===== src/rtl/write_txn_slave.sv =====
// ID-tagged write slave: byte-strobed register array with an in-order, latency-delayed response queue.
// Request acceptance and response return use independent valid/ready handshakes.

module write_txn_slave_chk (
  input logic clk,
  input logic rst_n,
  input logic valid,
  input logic rsp_ready
);

  a_no_x_handshake: assert property (@(posedge clk) disable iff (!rst_n)
    !$isunknown({valid, rsp_ready}));

endmodule

module write_txn_slave #(
  parameter int ADDR_WIDTH      = 8,
  parameter int DATA_WIDTH      = 32,
  parameter int ID_WIDTH        = 4,
  parameter int DEPTH           = 64,
  parameter int MAX_OUTSTANDING = 4,
  parameter int RSP_LATENCY     = 2
) (
  input  logic                                 clk,
  input  logic                                 rst_n,
  input  logic                                 valid,
  output logic                                 ready,
  input  logic [ADDR_WIDTH-1:0]                addr,
  input  logic [DATA_WIDTH-1:0]                data,
  input  logic [DATA_WIDTH/8-1:0]              strb,
  input  logic [ID_WIDTH-1:0]                  id,
  output logic                                 rsp_valid,
  input  logic                                 rsp_ready,
  output logic [ID_WIDTH-1:0]                  rsp_id,
  output logic [1:0]                           rsp,
  output logic [$clog2(MAX_OUTSTANDING+1)-1:0] outstanding,
  output logic [7:0]                           err_count,
  input  logic [ADDR_WIDTH-1:0]                dbg_addr,
  output logic [DATA_WIDTH-1:0]                dbg_data
);

  localparam int SW  = DATA_WIDTH / 8;
  localparam int CW  = $clog2(MAX_OUTSTANDING + 1);
  localparam int PW  = (MAX_OUTSTANDING > 1) ? $clog2(MAX_OUTSTANDING) : 1;
  localparam int CDW = (RSP_LATENCY > 1) ? $clog2(RSP_LATENCY) : 1;
  localparam int IW  = (DEPTH > 1) ? $clog2(DEPTH) : 1;

  localparam logic [CDW-1:0]        CD_INIT  = CDW'(RSP_LATENCY - 1);
  localparam logic [PW-1:0]         LAST_PTR = PW'(MAX_OUTSTANDING - 1);
  localparam logic [CW-1:0]         MAX_C    = CW'(MAX_OUTSTANDING);
  localparam logic [ADDR_WIDTH:0]   DEPTH_C  = (ADDR_WIDTH + 1)'(DEPTH);

  logic [DATA_WIDTH-1:0] r_mem  [DEPTH];
  logic [ID_WIDTH-1:0]   r_q_id [MAX_OUTSTANDING];
  logic [1:0]            r_q_rsp[MAX_OUTSTANDING];
  logic [CDW-1:0]        r_q_cd [MAX_OUTSTANDING];
  logic [PW-1:0]         r_wptr;
  logic [PW-1:0]         r_rptr;
  logic [CW-1:0]         r_count;
  logic [7:0]            r_err;

  logic w_in_range;
  logic w_dbg_in_range;
  logic w_accept;
  logic w_pop;
  logic w_rsp_valid;

  function automatic logic [PW-1:0] next_ptr(input logic [PW-1:0] ptr);
    if (ptr == LAST_PTR) begin
      return '0;
    end else begin
      return ptr + PW'(1);
    end
  endfunction

  // Handshake decode; ready and rsp_valid look only at registered queue state.
  always_comb begin
    w_in_range     = ({1'b0, addr} < DEPTH_C);
    w_dbg_in_range = ({1'b0, dbg_addr} < DEPTH_C);
    ready          = rst_n && (r_count < MAX_C);
    w_rsp_valid    = (r_count != '0) && (r_q_cd[r_rptr] == '0);
    w_accept       = valid && ready;
    w_pop          = w_rsp_valid && rsp_ready;
    if (w_rsp_valid) begin
      rsp_id = r_q_id[r_rptr];
      rsp    = r_q_rsp[r_rptr];
    end else begin
      rsp_id = '0;
      rsp    = 2'b00;
    end
    if (w_dbg_in_range) begin
      dbg_data = r_mem[dbg_addr[IW-1:0]];
    end else begin
      dbg_data = '0;
    end
  end

  assign rsp_valid   = w_rsp_valid;
  assign outstanding = r_count;
  assign err_count   = r_err;

  // Response queue, occupancy and error counter.
  always_ff @(posedge clk or negedge rst_n) begin
    if (!rst_n) begin
      for (int i = 0; i < MAX_OUTSTANDING; i++) begin
        r_q_id[i]  <= '0;
        r_q_rsp[i] <= 2'b00;
        r_q_cd[i]  <= '0;
      end
      r_wptr  <= '0;
      r_rptr  <= '0;
      r_count <= '0;
      r_err   <= 8'd0;
    end else begin
      // Every slot counts down, not just the head, so latency is measured from acceptance.
      for (int i = 0; i < MAX_OUTSTANDING; i++) begin
        if (r_q_cd[i] != '0) begin
          r_q_cd[i] <= r_q_cd[i] - CDW'(1);
        end
      end
      if (w_accept) begin
        r_q_id[r_wptr]  <= id;
        r_q_rsp[r_wptr] <= w_in_range ? 2'b00 : 2'b10;
        r_q_cd[r_wptr]  <= CD_INIT;
        r_wptr          <= next_ptr(r_wptr);
      end
      if (w_pop) begin
        r_rptr <= next_ptr(r_rptr);
      end
      case ({w_accept, w_pop})
        2'b10:   r_count <= r_count + CW'(1);
        2'b01:   r_count <= r_count - CW'(1);
        default: r_count <= r_count;
      endcase
      if (w_accept && !w_in_range && (r_err != 8'hFF)) begin
        r_err <= r_err + 8'd1;
      end
    end
  end

  // Storage array with per-byte write enables.
  always_ff @(posedge clk or negedge rst_n) begin
    if (!rst_n) begin
      for (int w = 0; w < DEPTH; w++) begin
        r_mem[w] <= '0;
      end
    end else if (w_accept && w_in_range) begin
      for (int b = 0; b < SW; b++) begin
        if (strb[b]) begin
          r_mem[addr[IW-1:0]][b*8 +: 8] <= data[b*8 +: 8];
        end
      end
    end
  end

  write_txn_slave_chk u_chk (
    .clk       (clk),
    .rst_n     (rst_n),
    .valid     (valid),
    .rsp_ready (rsp_ready)
  );

endmodule


===== config.mk =====
export PLATFORM = ihp-sg13g2
export DESIGN_NAME = write_txn_slave
export DESIGN_NICKNAME = d
export VERILOG_FILES = /design/src/rtl/write_txn_slave.sv
export SDC_FILE = /design/constraint.sdc
export NUM_CORES = 2
export LEC_CHECK = 0
export ABC_CLOCK_PERIOD_IN_PS = 1800
export BUFFER_PORTS_ARGS = -buffer_cell sg13g2_buf_2
export CAP_MARGIN = 25
export CORE_UTILIZATION = 35
export CTS_CLUSTER_DIAMETER = 120
export DETAILED_ROUTE_END_ITERATION = 12
export GPL_ROUTABILITY_DRIVEN = 0
export SLEW_MARGIN = 25
export SYNTH_ARGS = -nofsm -noshare
export SYNTH_HDL_FRONTEND = slang
export SYNTH_SLANG_ARGS = --single-unit

===== constraint.sdc =====
create_clock -name clk -period 1.8 [get_ports clk]
set_input_delay 0.09 -clock clk [delete_from_list [all_inputs] [get_ports clk]]
set_output_delay 0.09 -clock clk [all_outputs]
set_load 0.02 [all_outputs]

==> flow_summary.json <==
{
  "clkTransAtPathRegs_ns": 0.02,
  "drt_first_iter_violations": 3028,
  "place_hpwl_mm": 312,
  "core_region_area_um2": 523000,
  "synth.ff_latch_count": 2087,
  "htree_levels": 6,
  "hold_viol_final": 0,
  "drc_errors": 0,
  "setup_violations": 8,
  "syn_inst": 6408,
  "yosysWarnings": 1,
  "dp_slack_ns": -0.961,
  "r2r_slack_ns": -0.41,
  "synth_area_leaders": "dfrbpq_1, mux2_1, mux4_1",
  "synth_area_um2": 184000,
  "cts_buffer_depth": 4,
  "insertion_delay_ns": 0.45,
  "numCtsBuffers": 336,
  "cts_tree": "done",
  "crit_arrival_ns": 2.54,
  "layout-drive-gt1-share_pct": 21.0,
  "rr_startpoint": "r_mem[429]",
  "hold_depth": 6,
  "hold_path.class": "in2reg",
  "post-synth-top-area-cell": "dfrbpq_1",
  "slew_headroom_pct": 78.3,
  "die_y_um": 759,
  "die_width_um": 759,
  "placed_cells": 7278,
  "yosysSeqAreaShare_pct": 55.7,
  "status": "finished, violations left",
  "clkSinkCount": 2087,
  "drt_pass1_iterations": 5,
  "drv_fanout": 0,
  "track_usage_pct": 8.83,
  "p_per_area_nw_per_um2": 550,
  "period_minus_slack_ns": 2.21,
  "portBuffers": 109,
  "end_kind": "flip-flop",
  "worst_pin_slew_ns": 0.544,
  "syn_area_per_cell_um2": 28.7,
  "wire_per_inst_um": 52.5,
  "via_count": 59000,
  "critPathMaxStageDelay_ns": 0.18,
  "initial_core_util_pct": 35.1,
  "dieArea_um2": 577000,
  "antenna_found_initial": 15,
  "crit_fanout": 2,
  "nNetsFinal": 7815,
  "fmax_mhz": 452,
  "grt_pass1_vias": 65000,
  "worstPathRequired_ns": 2.13,
  "slowest_stage": "dfrbpq_1",
  "tns_ns": -1.15,
  "cap_violations": 0,
  "areaGrowthSynthToFinish_pct": 15.6,
  "nFillCells": 28900,
  "hp-start": "strb[3]",
  "multi_input_area_um2": 68900,
  "core.rowCount": 191,
  "io_pins": 111,
  "synthMostInstantiatedCell": "mux2_1",
  "crit_start": "r_mem[429]",
  "path_class": "reg2reg",
  "final_max_slew_viol_count": 0,
  "taps": 0,
  "wirelength_mm": 410,
  "yosysUniqueCellTypes": 37,
  "seqCellArea_um2": 102000,
  "worstSetupStartpointType": "flip-flop",
  "power_leakage_nw": 21300,
  "worst_r2r_path_depth": 28,
  "r2r_end": "r_mem[429]",
  "hold_path_end": "r_mem[2045]",
  "total_power_mw": 117,
  "synth_common_cells": "mux2_1, dfrbpq_1, mux4_1",
  "synth_nets": 6468,
  "worst_slack_ns": -0.410,
  "violations": "negative setup slack",
  "cts_root_buf": "buf_16",
  "grt_max_degree": 9,
  "synth_flop_cell": "dfrbpq_1",
  "skew_ns": 0.0203,
  "yosysTopAreaCellShare_pct": 55.7,
  "ant_nets": 0,
  "ir_drop_mv": 14.5,
  "final_min_period_over_clock_period_pct": 123,
  "design_area_um2": 212000,
  "crit_top_cell": "buf_1",
  "rsz0062_at_grt": "yes",
  "final_cells": 7811,
  "grt_pass1_wl_mm": 581,
  "avgViaCountPerCell": 7.56,
  "placed_cell_area_um2": 192000,
  "overflow": 0
}
stage by stage:
step                hold slack [ns]  util, %
floorplan                     0.187        -
global placement              0.284     36.7
detailed placement            0.299     36.7
CTS                          0.0394     40.4
global route                 0.0719     40.6
finish                        0.188     40.6
logic make-up after synthesis:
kind of cell,after synthesis,share of synthesized area (%)
and+or+nand+nor,610,3.29
other,1,0.00395
xor gates and xnor gates,13,0.103
DFF,2087,55.7
muxes,2700,33.0
buffers and inverters,805,6.93
AOI/OAI and AO/OA,192,1.05
report_power, final:
group	internal [mW]	switching [mW]	total [mW]
logic	3.10	2.98	6.09
registers	64.0	0.347	64.4
clock network	31.2	15.1	46.3
total	98.3	18.4	117
area by class of cell:
cell class	count	area share [%]
clock buffers	387	8.26
flip-flops and latches	2087	48.2
repair buffers	1803	11.0
multi-input cells	3515	32.5
clock inverters	5	0.0154
diodes	2	0.00513
tie cells	1	0.00342
inverters	11	0.0291
sequential cells by signal, indices dropped and copies added (netlist names):
signal	count
outstanding	3
r_q_cd	4
r_q_id	16
r_wptr	2
r_mem	2048
err_count	8
r_q_rsp	4
r_rptr	2
timing repair:
item	in CTS	in global routing
resized for setup	115	120
endpoints found under the hold margin	473	0
setup buffers	44	65
setup endpoints to repair	344	641
pin swaps	61	56
hold buffers	40	0
per-layer routing:
metal | track usage (%) | wire, um
Metal2 | 19.8 | 204000
Metal3 | 15.4 | 195000
Metal4 | 0.211 | 8100
Metal5 | 0.183 | 2430
worst max-delay path: cells and delay by family (launching register included):
kind     cells  cell delay [ns]
buf+inv     27             1.81
flops        1             0.18
mux          1             0.09
placed cells by master, fill, tap and decap left out, drive strengths merged, types with 2 or more instances in the layout:
cell type	netlist	final
dfrbpq	2087	2087
a21o	3	3
and2	34	34
antennanp	0	2
nand4	6	6
mux4	579	579
a22oi	48	48
or2	15	15
nor3	32	32
o21ai	90	90
xnor2	10	10
xor2	3	3
a21oi	36	36
nand3b	6	6
nor2b	9	9
buf	794	2150
mux2	2121	2121
nand3	29	29
nand2b	65	65
inv	11	16
dlygate4sd3	0	40
nand2	273	273
a221oi	15	15
nor2	138	138
worst max-delay path by stage:
stage               depth (start not counted)  slack [ns]            to
finish                                     28       -0.41    r_mem[429]
floorplan                                  12        0.43    r_mem[306]
global placement                           13       -0.55  dbg_data[13]
global route                               28       -0.54    r_mem[429]
CTS                                         8       -0.48  dbg_data[17]
detailed placement                         10       -0.96  dbg_data[13]
No activity file was read; power rests on OpenSTA's default activity.
